==> src/rtl/ddr4_sched_pkg.sv <==
// ddr4_sched_pkg: shared encodings for the DDR4 ping-pong burst scheduler.
package ddr4_sched_pkg;

    localparam int BANK_W = 2;

    typedef enum logic [BANK_W-1:0] {
        BANK_FREE     = 2'd0,
        BANK_FILLING  = 2'd1,
        BANK_FULL     = 2'd2,
        BANK_DRAINING = 2'd3
    } bank_state_e;

    typedef enum logic [1:0] {
        S_IDLE     = 2'd0,
        S_ARB      = 2'd1,
        S_WR_BURST = 2'd2,
        S_RD_BURST = 2'd3
    } sched_state_e;

    function automatic logic bank_writable(bank_state_e s);
        return (s == BANK_FREE) || (s == BANK_FILLING);
    endfunction

    function automatic logic bank_readable(bank_state_e s);
        return (s == BANK_FULL) || (s == BANK_DRAINING);
    endfunction

endpackage

==> src/rtl/ddr4_bank_tracker.sv <==
// ddr4_bank_tracker: lifecycle of one ping-pong page bank (FREE->FILLING->FULL->DRAINING->FREE).
module ddr4_bank_tracker
    import ddr4_sched_pkg::*;
(
    input  logic        clk,
    input  logic        rst_n,
    input  logic        start_wr,
    input  logic        start_rd,
    input  logic        last_wr_done,
    input  logic        last_rd_done,
    output bank_state_e state
);

    bank_state_e state_q, state_d;

    // Requests that do not match the current state are dropped, so a bank can
    // never be read while filling nor rewritten before it has been drained.
    always_comb begin
        state_d = state_q;
        case (state_q)
            BANK_FREE:     state_d = start_wr     ? BANK_FILLING  : state_q;
            BANK_FILLING:  state_d = last_wr_done ? BANK_FULL     : state_q;
            BANK_FULL:     state_d = start_rd     ? BANK_DRAINING : state_q;
            BANK_DRAINING: state_d = last_rd_done ? BANK_FREE     : state_q;
            default:       state_d = BANK_FREE;
        endcase
    end

    always_ff @(posedge clk or negedge rst_n) begin
        if (!rst_n) state_q <= BANK_FREE;
        else        state_q <= state_d;
    end

    assign state = state_q;

endmodule

==> src/rtl/ddr4_pingpong_sched.sv <==
// ddr4_pingpong_sched: arbitrates one MIG burst at a time between write and read sides over two page banks.
// Optional burst/stall statistics outputs are enabled with `define DDR4_SCHED_STATS_EN.
module ddr4_pingpong_sched
    import ddr4_sched_pkg::*;
#(
    parameter int FIFO_DEPTH      = 512,
    parameter int CNT_W           = 9,
    parameter int BURST_LEN       = 8,
    parameter int BURSTS_PER_PAGE = 8,
    parameter int STARVE_MAX      = 4,
    localparam int IDX_W          = $clog2(BURSTS_PER_PAGE)
) (
    input  logic             ui_clk,
    input  logic             rst_n,
    input  logic             init_calib_complete,
    input  logic [CNT_W-1:0] wfifo_rcount,
    input  logic [CNT_W-1:0] rfifo_wcount,
    input  logic             rd_allow,
    input  logic             burst_done,
    output logic             cmd_valid,
    output logic             cmd_is_rd,
    output logic             cmd_bank,
    output logic [IDX_W-1:0] cmd_burst_idx,
    output logic             read_start,
    output logic             page_wr_done,
    output logic             page_rd_done,
    output logic             wr_stall,
    output logic [3:0]       bank_state
`ifdef DDR4_SCHED_STATS_EN
    ,
    output logic [31:0]      stat_wr_bursts,
    output logic [31:0]      stat_rd_bursts,
    output logic [31:0]      stat_stall_cycles
`endif
);

    localparam int SC_W = $clog2(STARVE_MAX + 1);

    sched_state_e     state_q, state_d;
    logic             wr_bank_q, wr_bank_d, rd_bank_q, rd_bank_d;
    logic [IDX_W-1:0] wr_idx_q, wr_idx_d, rd_idx_q, rd_idx_d;
    logic [SC_W-1:0]  starve_q, starve_d;
    logic             cmd_valid_q, cmd_valid_d, cmd_is_rd_q, cmd_is_rd_d;
    logic             cmd_bank_q, cmd_bank_d;
    logic [IDX_W-1:0] cmd_idx_q, cmd_idx_d;
    logic             page_wr_done_q, page_wr_done_d, page_rd_done_q, page_rd_done_d;
    logic             read_start_q, read_start_d;

    bank_state_e bank_st [2];
    logic        wr_data, rd_space, wr_ok, rd_ok, go_wr, go_rd;
    logic        last_wr, last_rd;

    assign wr_data  = {1'b0, wfifo_rcount} >= (CNT_W+1)'(BURST_LEN);
    assign rd_space = {1'b0, rfifo_wcount} <= (CNT_W+1)'(FIFO_DEPTH - BURST_LEN);
    assign wr_ok    = wr_data && bank_writable(bank_st[wr_bank_q]);
    assign rd_ok    = rd_space && rd_allow && bank_readable(bank_st[rd_bank_q]);
    assign go_rd    = (state_q == S_ARB) && rd_ok && (!wr_ok || starve_q == SC_W'(STARVE_MAX));
    assign go_wr    = (state_q == S_ARB) && !go_rd && wr_ok;
    assign last_wr  = (state_q == S_WR_BURST) && burst_done && wr_idx_q == IDX_W'(BURSTS_PER_PAGE - 1);
    assign last_rd  = (state_q == S_RD_BURST) && burst_done && rd_idx_q == IDX_W'(BURSTS_PER_PAGE - 1);
    assign wr_stall = (state_q == S_ARB) && wr_data && bank_readable(bank_st[wr_bank_q]);

    for (genvar g = 0; g < 2; g++) begin : g_bank
        ddr4_bank_tracker u_bank (
            .clk          (ui_clk),
            .rst_n        (rst_n),
            .start_wr     (go_wr && wr_bank_q == g[0]),
            .start_rd     (go_rd && rd_bank_q == g[0]),
            .last_wr_done (last_wr && cmd_bank_q == g[0]),
            .last_rd_done (last_rd && cmd_bank_q == g[0]),
            .state        (bank_st[g])
        );
    end

    always_comb begin
        state_d        = state_q;
        wr_bank_d      = wr_bank_q;
        rd_bank_d      = rd_bank_q;
        wr_idx_d       = wr_idx_q;
        rd_idx_d       = rd_idx_q;
        starve_d       = starve_q;
        cmd_is_rd_d    = cmd_is_rd_q;
        cmd_bank_d     = cmd_bank_q;
        cmd_idx_d      = cmd_idx_q;
        page_wr_done_d = 1'b0;
        page_rd_done_d = 1'b0;
        read_start_d   = read_start_q;
        case (state_q)
            S_IDLE: state_d = init_calib_complete ? S_ARB : S_IDLE;
            S_ARB: begin
                if (go_rd) begin
                    state_d     = S_RD_BURST;
                    starve_d    = '0;
                    cmd_is_rd_d = 1'b1;
                    cmd_bank_d  = rd_bank_q;
                    cmd_idx_d   = rd_idx_q;
                end else if (go_wr) begin
                    state_d     = S_WR_BURST;
                    starve_d    = (rd_ok && starve_q != SC_W'(STARVE_MAX)) ? starve_q + 1'b1 : starve_q;
                    cmd_is_rd_d = 1'b0;
                    cmd_bank_d  = wr_bank_q;
                    cmd_idx_d   = wr_idx_q;
                end
            end
            S_WR_BURST: begin
                if (burst_done) begin
                    state_d        = S_ARB;
                    wr_idx_d       = last_wr ? '0 : wr_idx_q + 1'b1;
                    wr_bank_d      = wr_bank_q ^ last_wr;
                    page_wr_done_d = last_wr;
                    read_start_d   = read_start_q | last_wr;
                end
            end
            S_RD_BURST: begin
                if (burst_done) begin
                    state_d        = S_ARB;
                    rd_idx_d       = last_rd ? '0 : rd_idx_q + 1'b1;
                    rd_bank_d      = rd_bank_q ^ last_rd;
                    page_rd_done_d = last_rd;
                end
            end
            default: state_d = S_IDLE;
        endcase
        cmd_valid_d = (state_d == S_WR_BURST) || (state_d == S_RD_BURST);
    end

    always_ff @(posedge ui_clk or negedge rst_n) begin
        if (!rst_n) begin
            state_q        <= S_IDLE;
            wr_bank_q      <= 1'b0;
            rd_bank_q      <= 1'b0;
            wr_idx_q       <= '0;
            rd_idx_q       <= '0;
            starve_q       <= '0;
            cmd_valid_q    <= 1'b0;
            cmd_is_rd_q    <= 1'b0;
            cmd_bank_q     <= 1'b0;
            cmd_idx_q      <= '0;
            page_wr_done_q <= 1'b0;
            page_rd_done_q <= 1'b0;
            read_start_q   <= 1'b0;
        end else begin
            state_q        <= state_d;
            wr_bank_q      <= wr_bank_d;
            rd_bank_q      <= rd_bank_d;
            wr_idx_q       <= wr_idx_d;
            rd_idx_q       <= rd_idx_d;
            starve_q       <= starve_d;
            cmd_valid_q    <= cmd_valid_d;
            cmd_is_rd_q    <= cmd_is_rd_d;
            cmd_bank_q     <= cmd_bank_d;
            cmd_idx_q      <= cmd_idx_d;
            page_wr_done_q <= page_wr_done_d;
            page_rd_done_q <= page_rd_done_d;
            read_start_q   <= read_start_d;
        end
    end

    assign cmd_valid     = cmd_valid_q;
    assign cmd_is_rd     = cmd_is_rd_q;
    assign cmd_bank      = cmd_bank_q;
    assign cmd_burst_idx = cmd_idx_q;
    assign read_start    = read_start_q;
    assign page_wr_done  = page_wr_done_q;
    assign page_rd_done  = page_rd_done_q;
    assign bank_state    = {bank_st[1], bank_st[0]};

`ifdef DDR4_SCHED_STATS_EN
    logic [31:0] stat_wr_q, stat_rd_q, stat_stall_q;

    always_ff @(posedge ui_clk or negedge rst_n) begin
        if (!rst_n) begin
            stat_wr_q    <= '0;
            stat_rd_q    <= '0;
            stat_stall_q <= '0;
        end else begin
            if (state_q == S_WR_BURST && burst_done && !(&stat_wr_q)) stat_wr_q <= stat_wr_q + 1'b1;
            if (state_q == S_RD_BURST && burst_done && !(&stat_rd_q)) stat_rd_q <= stat_rd_q + 1'b1;
            if (wr_stall && !(&stat_stall_q)) stat_stall_q <= stat_stall_q + 1'b1;
        end
    end

    assign stat_wr_bursts    = stat_wr_q;
    assign stat_rd_bursts    = stat_rd_q;
    assign stat_stall_cycles = stat_stall_q;
`endif

endmodule

==> config.mk <==
export PLATFORM = asap7
export DESIGN_NAME = ddr4_pingpong_sched
export DESIGN_NICKNAME = d
export VERILOG_FILES = /design/src/rtl/ddr4_sched_pkg.sv /design/src/rtl/ddr4_bank_tracker.sv /design/src/rtl/ddr4_pingpong_sched.sv
export SDC_FILE = /design/constraint.sdc
export NUM_CORES = 1
export LEC_CHECK = 0
export ABC_AREA = 1
export BUFFER_PORTS_ARGS = -buffer_cell BUFx2_ASAP7_75t_R
export CELL_PAD_IN_SITES_DETAIL_PLACEMENT = 0
export CELL_PAD_IN_SITES_GLOBAL_PLACEMENT = 2
export CORE_UTILIZATION = 25
export CORNER = BC
export CTS_CLUSTER_SIZE = 10
export DETAILED_ROUTE_END_ITERATION = 12
export GPL_TIMING_DRIVEN = 0
export HOLD_SLACK_MARGIN = 5.0
export PLACE_DENSITY_LB_ADDON = 0.1
export SYNTH_ARGS = -nofsm -noshare
export SYNTH_HDL_FRONTEND = slang
export SYNTH_SLANG_ARGS = --single-unit
==> constraint.sdc <==
# times in ps, capacitances in fF
create_clock -name ui_clk -period 320 [get_ports ui_clk]
set_clock_uncertainty 20 [all_clocks]
set_input_delay 48 -clock ui_clk [delete_from_list [all_inputs] [get_ports ui_clk]]
set_output_delay 48 -clock ui_clk [all_outputs]
set_load 2 [all_outputs]
Word-level counts from Yosys, hierarchy flattened
Cells that the tools add are included.
{"block": "totals", "regBits": 26, "wordCells": 136, "input_bits": 23, "out_inout_bits": 14}
{"block": "classes", "addsub": 3, "n_mux": 36, "n_eq_ne": 28, "order_cmp": 4, "reduce_logical": 42, "n_bitwise": 8}
{"cell": "$mux W2", "count": 17}
{"cell": "$eq A2 B2 Y1 const B", "count": 12}
{"cell": "$logic_and A1 B1 Y1", "count": 22}
{"cell": "$mux W3", "count": 7}
{"cell": "$ne A2 B1 Y1 const B", "count": 8}
{"cell": "$pmux W2 S4", "count": 2}
{"cell": "$add A3 B1 Y3 const B", "count": 3}
{"cell": "$eq A3 B3 Y1 const B", "count": 3}
{"cell": "$ge A9 B4 Y1 const B", "count": 1}
{"cell": "$le A9 B9 Y1 const B", "count": 1}
{"cell": "$mux W1", "count": 9}
{"cell": "$eq A2 B1 Y1 const B", "count": 4}
{"cell": "$logic_not A2 Y1", "count": 4}
{"cell": "$reduce_and A4 Y1", "count": 2}
{"cell": "$pmux W2 S3", "count": 1}
{"cell": "$reduce_and A2 Y1", "count": 3}
{"cell": "$logic_or A1 B1 Y1", "count": 5}
{"cell": "$ge A2 B2 Y1 const B", "count": 2}
{"cell": "$not A1 Y2", "count": 2}
{"cell": "$reduce_bool A2 Y1", "count": 2}
{"cell": "$ne A3 B3 Y1 const B", "count": 1}
{"cell": "$not A1 Y1", "count": 3}
{"cell": "$reduce_and A3 Y1", "count": 1}
{"cell": "$logic_not A1 Y1", "count": 2}
{"cell": "3 further kinds", "count": 4}

Longest topological paths before layout
Gate-level depths: netlist (run 1).
{"block": "logic_depth", "ltp_word": 18, "ltp_mapped": 11, "mapped_depth_nobuf": 11}

By module
From an unflattened synthesis (run 1), not the netlist that was laid out.
{"block": "hier_totals", "hier_cells": 168, "area_unflattened_um2": 24.174}
{"module": "ddr4_pingpong_sched", "cells_each": 136, "n_inst": 1, "seq_area_each_um2": 7.961, "area_per_inst_um2": 19.887}
{"module": "ddr4_bank_tracker", "cells_each": 16, "n_inst": 2, "seq_area_each_um2": 0.758, "area_per_inst_um2": 2.143}

Least setup slack after synthesis (run 1)
No wires, ideal clock.
{"block": "synth_timing", "path_type": "register -> register", "from": "register g_bank[1].u_bank.state_q[1]", "to": "register cmd_idx_q[0], in the netlist cmd_burst_idx[0]", "slack_ps": 108.1, "path_buffers": 0, "stages_incl_launch_ff": 8, "setup_ps": 14.9, "period_less_slack_ps": 211.9, "t_required_ps": 285.1, "arrival_ps": 177.0, "cell_sequence": "DFFASRHQNx1 -> INVx4 -> OAI21x1 -> NAND2x2 -> NOR2x1 -> OAI21x1 -> OA22x2 -> NAND2x2"}
{"block": "synth_between", "elab_chain_len": 14, "elab_cells_between_ends": 24, "classes_between": "3 x eq/ne; 7 x mux; 14 x reduce/logical"}
{"item": "start: declaration", "line_no": "ddr4_bank_tracker.sv:14", "source": "bank_state_e state_q, state_d;"}
{"item": "start signal: assignment", "line_no": "ddr4_bank_tracker.sv:31", "source": "else state_q <= state_d;"}
{"item": "$mux W2 (implied by the code) (3 in series)", "line_no": "ddr4_pingpong_sched.sv:55", "source": "assign wr_ok = wr_data && bank_writable(bank_st[wr_bank_q]);"}
{"item": "$eq A2 B1 Y1 or $logic_not A2 Y1 (tied branches)", "line_no": "ddr4_sched_pkg.sv:21", "source": "return (s == BANK_FREE) || (s == BANK_FILLING);"}
{"item": "$logic_or A1 B1 Y1", "line_no": "ddr4_sched_pkg.sv:21"}
{"item": "$logic_and A1 B1 Y1", "line_no": "ddr4_pingpong_sched.sv:55"}
{"item": "$logic_not A1 Y1", "line_no": "ddr4_pingpong_sched.sv:57", "source": "assign go_rd = (state_q == S_ARB) && rd_ok && (!wr_ok || starve_q == SC_W'(STARVE_MAX));"}
{"item": "$logic_or A1 B1 Y1", "line_no": "ddr4_pingpong_sched.sv:57"}
{"item": "$logic_and A1 B1 Y1", "line_no": "ddr4_pingpong_sched.sv:57"}
{"item": "$logic_not A1 Y1", "line_no": "ddr4_pingpong_sched.sv:58", "source": "assign go_wr = (state_q == S_ARB) && !go_rd && wr_ok;"}
{"item": "$logic_and A1 B1 Y1 (2 in series)", "line_no": "ddr4_pingpong_sched.sv:58"}
{"item": "$reduce_bool A2 Y1 (no source line)"}
{"item": "$reduce_and A2 Y1 (no source line)"}
{"item": "end signal: assignment", "line_no": "ddr4_pingpong_sched.sv:152", "source": "cmd_idx_q <= cmd_idx_d;"}
{"item": "end: declaration", "line_no": "ddr4_pingpong_sched.sv:45", "source": "logic [IDX_W-1:0] cmd_idx_q, cmd_idx_d;"}
Parallel ways exist; a longest one is shown, timed or not. The select of a mux whose other input is x is not followed.
A chain may end at the register's enable or synchronous reset.

Worst setup path in the final report (run 1)
{"block": "layout_timing", "from": "register g_bank[1].u_bank.state_q[1]", "to": "output wr_stall"}
{"block": "layout_between", "elab_chain_len": 6, "elab_cells_between_ends": 7, "classes_between": "2 x eq/ne; 3 x mux; 2 x reduce/logical"}
{"item": "$mux W2 (implied by the code) * (3 in series)", "line_no": "ddr4_pingpong_sched.sv:61", "source": "assign wr_stall = (state_q == S_ARB) && wr_data && bank_readable(bank_st[wr_bank_q]);"}
{"item": "$eq A2 B2 Y1", "line_no": "ddr4_sched_pkg.sv:25", "source": "return (s == BANK_FULL) || (s == BANK_DRAINING);"}
{"item": "$logic_or A1 B1 Y1 *", "line_no": "ddr4_sched_pkg.sv:25"}
{"item": "$logic_and A1 B1 Y1 *", "line_no": "ddr4_pingpong_sched.sv:61"}
{"item": "end: declaration", "line_no": "ddr4_pingpong_sched.sv:27", "source": "output logic wr_stall,"}
Every way passes the cells marked *; elsewhere a longest branch is shown, timed or not. The select of a mux whose other input is x is not followed.

==> results.json, run 1 <==
{
  "dr.first_iter.drc_count": 14,
  "syn-cell-area_um2": 23.1,
  "fin_crit_ps": 258,
  "crit_path_max_incr_delay_ps": 66,
  "reg2reg_depth": 8,
  "ys_ff_latch": 25,
  "rows": 35,
  "slew_violations": 0,
  "postCtsSetupRepairBufs": 0,
  "leakage_uw": 0.0143,
  "path_max_fanout": 5,
  "cp.arrival_ps": 190,
  "n_antenna_cell": 0,
  "ir_worst_vdd_mv": 3.82,
  "swShare_pct": 46.9,
  "max_cap_violations": 0,
  "timing.rr.start": "g_bank[1].u_bank.state[1]",
  "reg2reg_to": "g_bank[0].u_bank.state[0]",
  "numCtsBuffers": 3,
  "clk_pin_slew_ps": 35,
  "p_seq_share_pct": 32.3,
  "area_growth_pct": 26.0,
  "wl_m3_um": 200,
  "start_kind": "register",
  "cts_tree": "built",
  "worst_pin_slew_ps": 99.2,
  "wl_m2_um": 190,
  "syn_inst": 165,
  "dieArea_um2": 135,
  "fin_nets": 253,
  "synth_warnings": 1,
  "grt_pass1_wl_um": 719,
  "rsz0062_at_grt": "false",
  "status": "complete, no violations",
  "final_util_pct": 32.3,
  "htreeDepth": 1,
  "hold_path_class": "input port to asynchronous set/reset pin",
  "p_switching_uw": 337,
  "p_clk_share_pct": 7.7,
  "num_vias": 1549,
  "hold_viol_final": 0,
  "critPathBufInv": 3,
  "clkLatencyLatePin_ps": 38,
  "combPwrFrac_pct": 60.0,
  "dp_hpwl_um": 340,
  "period_share_pct": 80.5,
  "overflow": 0,
  "worstSetupPathType": "register to primary output",
  "end_kind": "primary output",
  "clkSinkCount": 25,
  "grt_max_degree": 26,
  "nFillCells": 470,
  "postRouteAntennaNets": 0,
  "clockBufferDepth": 2,
  "initial_core_util_pct": 25.6,
  "crit_chain": "INVx4 -> OAI21x1 -> INVx1 -> AND4x1 -> BUFx2",
  "gp_congestion": 0.497,
  "setup_violations": 0,
  "cts-root-buf": "BUFx2",
  "die_x_um": 11.6,
  "p_int_uw": 382,
  "dr.pass1.iters": 2,
  "drt-total-wl_um": 432,
  "coreArea_um2": 90.3,
  "power_density_mw_per_mm2": 24700,
  "r2r_slack_ps": 89,
  "fp.dieH_um": 11.6,
  "remaining_drc_errors": 0,
  "ioPinCount": 37,
  "vias_per_cell": 5.18,
  "tns_ps": 0,
  "track_usage_pct": 4.13,
  "post_cts_resized": 0,
  "wl_m4_um": 22,
  "cp_slowest_cell": "DFFASRHQNx1",
  "critical_path.top_delay_family": "flip-flops",
  "syn_area_per_cell_um2": 0.140,
  "cp.required_ps": 252,
  "synth_cell_types": 30,
  "drive_above_1_share_pct": 34.1,
  "ys_seq_area_share_pct": 41.0,
  "timing.fmax_mhz": 3880,
  "portBuffers": 33,
  "max_slew_margin_pct": 69.0,
  "drt-wirelength-per-cell_um": 1.44,
  "grt_pass1_vias": 1549
}
## flip-flops by register name, summed over array words and instances, names as in the netlist, 3 cells and up
register,cells
wr_idx_q,3
rd_idx_q,3
starve_q,3
g_bank.u_bank.state,4
cmd_burst_idx,3
## layer usage
layer / up-vias / part of all wire [%] / GRT usage (%)
M7: - / 0 / 0
M6: 0 / 0 / 0
M5: 0 / 4.2 / 1.53
M4: 21 / 5.1 / 1.39
M3: 41 / 46 / 7.62
M2: 869 / 44 / 9.78
M1: 618 / - / -
## cells in the mapped netlist, drive strengths merged
cell type	instances	share of area, %
AND2	5	1.9
AND3	6	2.3
AND4	1	0.44
AO21	8	3.1
AOI21	10	5.0
BUF	3	2.1
DFFASRHQN	25	41
INV	32	6.6
NAND2	20	9.3
NAND3	4	3.3
NOR2	22	9.6
NOR3	1	0.69
OA21	1	0.44
OA211	2	1.0
OA22	1	0.63
OAI21	13	6.6
OR3	2	0.76
OR4	2	0.88
TIEHI	1	0.19
XOR2	6	4.2
## worst reg2reg max path, stage delays in order, from the launching register on
cell and delay, ps:
DFFASRHQNx1 65, INVx4 15, OAI21x1 25, NAND2x2 13, NOR2x1 17, OAI21x1 28, OAI21x1 16, NAND2x1 9
AOI21x1 9
## power groups by stage
| stage | Clock, µW | Sequential (µW) | Combinational (µW) |
|---|---|---|---|
| 6_report | 55.2 | 232 | 432 |
| 5_1_grt | 61.0 | 236 | 456 |
| 2_1_floorplan | 0 | 232 | 367 |
| 3_5_place_dp | 0 | 237 | 436 |
| 4_1_cts | 58.0 | 233 | 438 |
| 3_3_place_gp | 0 | 237 | 436 |
## cells by family (layout without fill, tap and decap cells)
family	Yosys count	in the layout	synth area share, %
simple gates	63	63	29.2
compound gates	35	35	16.8
buf+inv	35	75	8.70
flops	25	25	41.0
xor+xnor	6	6	4.16
other cells	1	25	0.189
## repair_timing
action                                  CTS  global route
endpoints found under the setup margin    0             0
endpoints found under the hold margin    26             0
hold buffers                              3             0
## layout make-up
class / instances / area [µm²] / area share [%]
multi-input combinational: 104 / 11.6 / 39.8
sequential: 25 / 9.48 / 32.5
timing repair buffer: 36 / 2.62 / 9.00
tap: 70 / 2.04 / 7.00
inverter: 32 / 1.52 / 5.20
tie: 25 / 1.09 / 3.75
buffer: 3 / 0.496 / 1.70
clock buffer: 3 / 0.219 / 0.750
clock inverter: 1 / 0.0875 / 0.300
## worst max-delay path by stage
stage / startpoint / end / cells past startpoint
6_report: g_bank[1].u_bank.state[1] / wr_stall / 5
5_1_grt: g_bank[1].u_bank.state[1] / wr_stall / 5
4_1_cts: g_bank[1].u_bank.state[1] / wr_stall / 5
3_5_place_dp: g_bank[1].u_bank.state[1] / cmd_burst_idx[0] / 7
3_3_place_gp: g_bank[1].u_bank.state[1] / cmd_burst_idx[0] / 7
2_1_floorplan: g_bank[1].u_bank.state[1] / cmd_burst_idx[0] / 7
## layout by cell type, fill, tap and decap left out, types with 3 or more instances in the layout
| cell | n |
|---|---|
| OAI21x1 | 13 |
| DFFASRHQNx1 | 25 |
| AND3x1 | 5 |
| AO21x1 | 7 |
| AOI21x1 | 10 |
| BUFx2 | 39 |
| NOR2x2 | 5 |
| INVx1 | 27 |
| NAND3x1 | 3 |
| INVx2 | 3 |
| TIEHIx1 | 25 |
| NAND2x2 | 7 |
| NAND2x1 | 13 |
| NOR2x1 | 17 |
| XOR2x2 | 6 |
| AND2x2 | 5 |
## stage by stage
| step | total power [µW] | setup slack, ps | hold slack, ps | instances | area [µm²] |
|---|---|---|---|---|---|
| 6_report | 719 | 62.3 | 2.95 | 299 | 29.2 |
| 5_1_grt | 753 | 53.9 | 9.38 | 299 | 29.2 |
| 4_1_cts | 729 | 61.3 | 7.87 | 299 | 29.2 |
| 3_5_place_dp | 673 | 91.1 | 17.5 | 292 | 28.6 |
| 3_3_place_gp | 674 | 88.9 | 17.5 | 292 | 28.6 |
| 2_1_floorplan | 599 | 108 | 11.1 | 189 | 24.2 |
(Power assumes the default switching activity.)
==> run 2: changes to the inputs <==
Settings changed: ABC_AREA 1 to 0.
Clock period 320 ps to 210 ps, I/O delays scaled along.
==> run 2 against run 1 <==
The flow now finishes with violations (setup timing). Routed wire length rose by 10%. Core utilization is 3.3 points higher. First-iteration DRC count increased to 2.8 times the previous value.
==> results.json, run 2 <==
{
  "max_slew_margin_pct": 73.0,
  "ioPinCount": 37,
  "leakage_uw": 0.0148,
  "grt_pass1_wl_um": 770,
  "worstSetupPathType": "register to primary output",
  "setup_violations": 2,
  "hold_viol_final": 0,
  "final_util_pct": 35.6,
  "wl_m3_um": 233,
  "timing.rr.start": "state_q[0]",
  "rows": 33,
  "area_growth_pct": 37.9,
  "reg2reg_to": "starve_q[1]",
  "crit_path_max_incr_delay_ps": 56,
  "cts-root-buf": "BUFx2",
  "cp.required_ps": 159,
  "clkLatencyLatePin_ps": 37,
  "track_usage_pct": 4.91,
  "drive_above_1_share_pct": 42.0,
  "reg2reg_depth": 6,
  "failed_checks": "setup timing",
  "largest_reg_flops": 4,
  "fin_crit_ps": 212,
  "hold_path_class": "input port to register",
  "r2r_slack_ps": -0.3,
  "remaining_drc_errors": 0,
  "cp.arrival_ps": 161,
  "layout_commonest_cell": "BUFx2",
  "ys_async_sr_fraction_pct": 100,
  "numCtsBuffers": 3,
  "pre_cts_slack_ps": -8.77,
  "worst_pin_slew_ps": 86.4,
  "syn-cell-area_um2": 21.0,
  "overflow": 0,
  "max_cap_violations": 0,
  "end_kind": "primary output",
  "drt-total-wl_um": 477,
  "synth_warnings": 1,
  "gp_congestion": 0.518,
  "cp_slowest_cell": "DFFASRHQNx1",
  "status": "complete, but fails checks",
  "ir_worst_vdd_mv": 5.97,
  "period_share_pct": 101,
  "slew_violations": 0,
  "hold_path_depth": 4,
  "power_density_mw_per_mm2": 39500,
  "fin_nets": 250,
  "final_cell_mix": "BUFx2, DFFASRHQNx1, TIEHIx1",
  "ys_ff_latch": 25,
  "synthMostInstantiatedCell": "DFFASRHQNx1",
  "whs_ps": 11.4,
  "fp.dieH_um": 11.2,
  "wl_m2_um": 195,
  "postRouteAntennaNets": 0,
  "synth_top_area_share_pct": 45.2,
  "nFillCells": 433,
  "vias_per_cell": 5.63,
  "critical_path.top_delay_family": "flip-flops",
  "postPlaceCellArea_um2": 26.3,
  "crit_chain": "INVx2 -> AND2x4 -> AND3x1 -> BUFx3",
  "synth_top_cell_by_area": "DFFASRHQNx1",
  "design_power_total_uw": 1140,
  "htreeDepth": 1,
  "dieArea_um2": 124,
  "die_x_um": 11.2,
  "timing.fmax_mhz": 4710,
  "dr.first_iter.drc_count": 39,
  "num_vias": 1644,
  "coreArea_um2": 81.3,
  "drt-wirelength-per-cell_um": 1.63,
  "cts_tree": "built",
  "grt_max_degree": 26,
  "clkSinkCount": 25,
  "synth_common_cells": "DFFASRHQNx1, INVx1, AO21x1, AND3x1, OR4x1",
  "wl_m4_um": 28,
  "syn_area_per_cell_um2": 0.148,
  "ys_seq_area_share_pct": 45.2,
  "portBuffers": 33,
  "cp.depth": 4,
  "clockBufferDepth": 2,
  "synth_ff_type": "DFFASRHQNx1",
  "syn_inst": 142,
  "rsz0062_at_grt": "true",
  "startpoint": "state_q[0]",
  "clk_pin_slew_ps": 31,
  "path_max_fanout": 5,
  "dp_hpwl_um": 349,
  "grt_pass1_vias": 1586,
  "timing.final.ws_setup_ps": -2.48,
  "critPathBufInv": 2,
  "initial_core_util_pct": 25.8,
  "synth_cell_types": 31,
  "start_kind": "register",
  "endpoint": "wr_stall",
  "dr.pass1.iters": 3,
  "finalInstanceArea_um2": 28.9,
  "n_antenna_cell": 0,
  "synth.area.top_cells": "DFFASRHQNx1, OR4x1, AO21x1"
}
==> run 2: final cells by class <==
class                           count  area (µm²)  area share (%)
Tap cell                           66        1.92            6.66
Timing Repair Buffer               56        4.46            15.4
Clock buffer                        4       0.292            1.01
Inverter                           23        1.08            3.73
Buffer                              4       0.583            2.02
Sequential cell                    25        9.48            32.8
Tie cell                           25        1.09            3.78
Multi-Input combinational cell     89        10.0            34.6
==> run 2: timing repair <==
item	in CTS	in global routing
gates resized for setup	8	0
setup buffers	10	6
hold endpoints to repair	29	0
cloned	1	1
hold buffers	5	0
setup endpoints to repair	7	10
pin swaps	7	3
==> run 2: worst min-delay path, stage by stage <==
cell	delay, ps
BUFx2	10
BUFx2	14
INVx2	9
AO221x1	19
==> run 2: stage by stage <==
step	setup TNS, ps	instances
finish	-2.82	292
CTS	-6.28	285
floorplan	0	166
detailed placement	-18.6	265
global route	-35.6	292
global placement	-21.0	265
==> run 2: worst min-delay path by stage <==
| stage | startpoint | end |
|---|---|---|
| 2_1_floorplan | rst_n | cmd_bank |
| 3_3_place_gp | cmd_is_rd | cmd_is_rd |
| 3_5_place_dp | cmd_is_rd | cmd_is_rd |
| 4_1_cts | init_calib_complete | state_q[0] |
| 5_1_grt | burst_done | cmd_valid |
| 6_report | burst_done | cmd_valid |
==> run 2: cells by family (layout without fill, tap and decap cells) <==
group | count (synthesis) | after routing | share of synthesized area (%)
buffers and inverters | 27 | 87 | 7.51
and+or+nand+nor | 52 | 52 | 24.3
other | 1 | 25 | 0.209
DFF | 25 | 25 | 45.2
AOI/OAI and AO/OA | 29 | 29 | 16.7
xor gates and xnor gates | 8 | 8 | 6.12
==> run 2: layer usage <==
| layer | track usage [%] | vias up | share of wire [%] |
|---|---|---|---|
| M2 | 10.8 | 914 | 41 |
| M7 | 0 | - | 0 |
| M5 | 1.83 | 0 | 4.2 |
| M6 | 0 | 0 | 0 |
| M4 | 1.47 | 17 | 5.9 |
| M3 | 9.79 | 78 | 49 |
| M1 | - | 635 | - |
==> run 2: where the power goes <==
| group | leakage [µW] | total [µW] | switching (µW) | internal [µW] |
|---|---|---|---|---|
| combinational | 0.0117 | 673 | 307 | 366 |
| sequential | 0.00294 | 388 | 88.6 | 300 |
| clock | 0.000174 | 80.6 | 54.9 | 25.7 |
==> run 3: changes to the inputs <==
Settings changed: CORE_MARGIN from default to 1.2.
==> run 3 against run 2 <==
First-iteration DRC count is 7.7% lower. Core utilization is 0.30 points higher. The run still ends with setup timing unresolved. Sequential power is 1% higher.
==> results.json, run 3 (synthesis results as in run 2) <==
{
  "status": "complete, but fails checks",
  "clkSinkCount": 25,
  "end_kind": "primary output",
  "worstSetupPathType": "register to primary output",
  "n_antenna_cell": 0,
  "fp.dieH_um": 11.6,
  "die_x_um": 11.6,
  "area_growth_pct": 38.2,
  "worst_pin_slew_ps": 87.3,
  "timing.fmax_mhz": 4600,
  "clockBufferDepth": 2,
  "hold_path_class": "input port to register",
  "hold_viol_final": 0,
  "leakage_uw": 0.0151,
  "power_density_mw_per_mm2": 38800,
  "hold_start": "burst_done",
  "postRouteAntennaNets": 0,
  "initial_core_util_pct": 25.9,
  "coreArea_um2": 80.8,
  "portBuffers": 33,
  "wl_m2_um": 206,
  "ir_worst_vdd_mv": 6.07,
  "numPlacedInstances": 265,
  "rsz0062_at_grt": "true",
  "numCtsBuffers": 3,
  "clkLatencyLatePin_ps": 38,
  "overflow": 0,
  "track_usage_pct": 4.29,
  "timing.final.ws_setup_ps": -7.51,
  "htreeDepth": 1,
  "wl_m4_um": 33,
  "period_share_pct": 104,
  "pre_cts_slack_ps": -9.24,
  "grt_pass1_vias": 1567,
  "largest_reg_flops": 4,
  "ioPinCount": 37,
  "setup_violations": 6,
  "grt_pass1_wl_um": 756,
  "final_util_pct": 35.9,
  "path_max_fanout": 4,
  "cp.arrival_ps": 166,
  "final_cell_mix": "BUFx2, DFFASRHQNx1, TIEHIx1",
  "max_slew_margin_pct": 72.7,
  "drt-wirelength-per-cell_um": 1.63,
  "dr.pass1.iters": 2,
  "gp_congestion": 0.546,
  "failed_checks": "setup timing",
  "drt-total-wl_um": 479,
  "start_kind": "register",
  "startpoint": "wr_bank_q",
  "dr.first_iter.drc_count": 36,
  "timing.rr.start": "wr_bank_q",
  "clk_pin_slew_ps": 34,
  "cts-root-buf": "BUFx2",
  "layout_commonest_cell": "BUFx2",
  "tns_ps": -12.3,
  "dieArea_um2": 134,
  "fin_crit_ps": 218,
  "max_cap_violations": 0,
  "remaining_drc_errors": 0,
  "design_power_total_uw": 1120,
  "slew_violations": 0,
  "grt_max_degree": 26,
  "cts_tree": "built",
  "cp.required_ps": 159,
  "num_vias": 1620,
  "wl_m3_um": 218,
  "fin_nets": 251,
  "vias_per_cell": 5.53,
  "drive_above_1_share_pct": 41.9,
  "dp_hpwl_um": 355,
  "stdcell_count": 293,
  "rows": 33
}
[run 3: area by class of cell]
| type | count | area, µm² |
|---|---|---|
| clock inverter | 1 | 0.0875 |
| timing repair buffer | 57 | 4.55 |
| fill | 430 | 51.8 |
| multi-input combinational | 89 | 10.0 |
| tie | 25 | 1.09 |
| clock buffer | 3 | 0.219 |
| sequential | 25 | 9.48 |
| tap | 66 | 1.92 |
| buffer | 4 | 0.583 |
| inverter | 23 | 1.05 |
[run 3: layer usage]
layer	track usage, %	vias to the layer above
M2	9.96	877
M5	1.59	2
M4	1.48	18
M1	-	637
M3	8.04	86
M6	0	0
M7	0	-
[run 3: final timing paths]
path | to | slack (ps) | cells after the start
setup / recovery | wr_stall | -8 | 4
hold / removal | cmd_valid | 10 | 4
setup reg to reg | g_bank[1].u_bank.state[0] | -3 | 7
hold reg to reg | cmd_is_rd | 19 | 1
max in group asynchronous | cmd_burst_idx[0] | 133 | 4
min in group asynchronous | g_bank[1].u_bank.state[1] | 13 | 4
[run 3: report_power, final]
| part | total, µW | switching, µW | leakage (µW) | internal [µW] |
|---|---|---|---|---|
| registers | 392 | 92.3 | 0.00294 | 300 |
| logic | 649 | 297 | 0.0119 | 352 |
| clock network | 83.8 | 60.7 | 0.000196 | 23.1 |
[run 3: worst max-delay path, cell delays in order (launching register included)]
cell	delay, ps
DFFASRHQNx1	55
AND2x2	23
AOI21x1	14
AND3x1	20
BUFx3	14
[run 3: timing repair]
| action | 4_1_cts | 5_1_grt |
|---|---|---|
| setup endpoints to repair | 8 | 6 |
| hold endpoints to repair | 29 | 0 |
| hold buffers | 6 | 0 |
| pin swaps | 1 | 8 |
| gates cloned | 0 | 1 |
| setup buffers | 9 | 8 |
| resized for setup | 2 | 5 |
[run 3: per-stage QoR]
step           cell area (µm²)  hold slack [ps]
6_report                  29.0             9.80
5_1_grt                   29.0             8.81
4_1_cts                   27.9             8.63
3_5_place_dp              26.3             19.1
3_3_place_gp              26.3             18.4
2_1_floorplan             22.0            -5.40
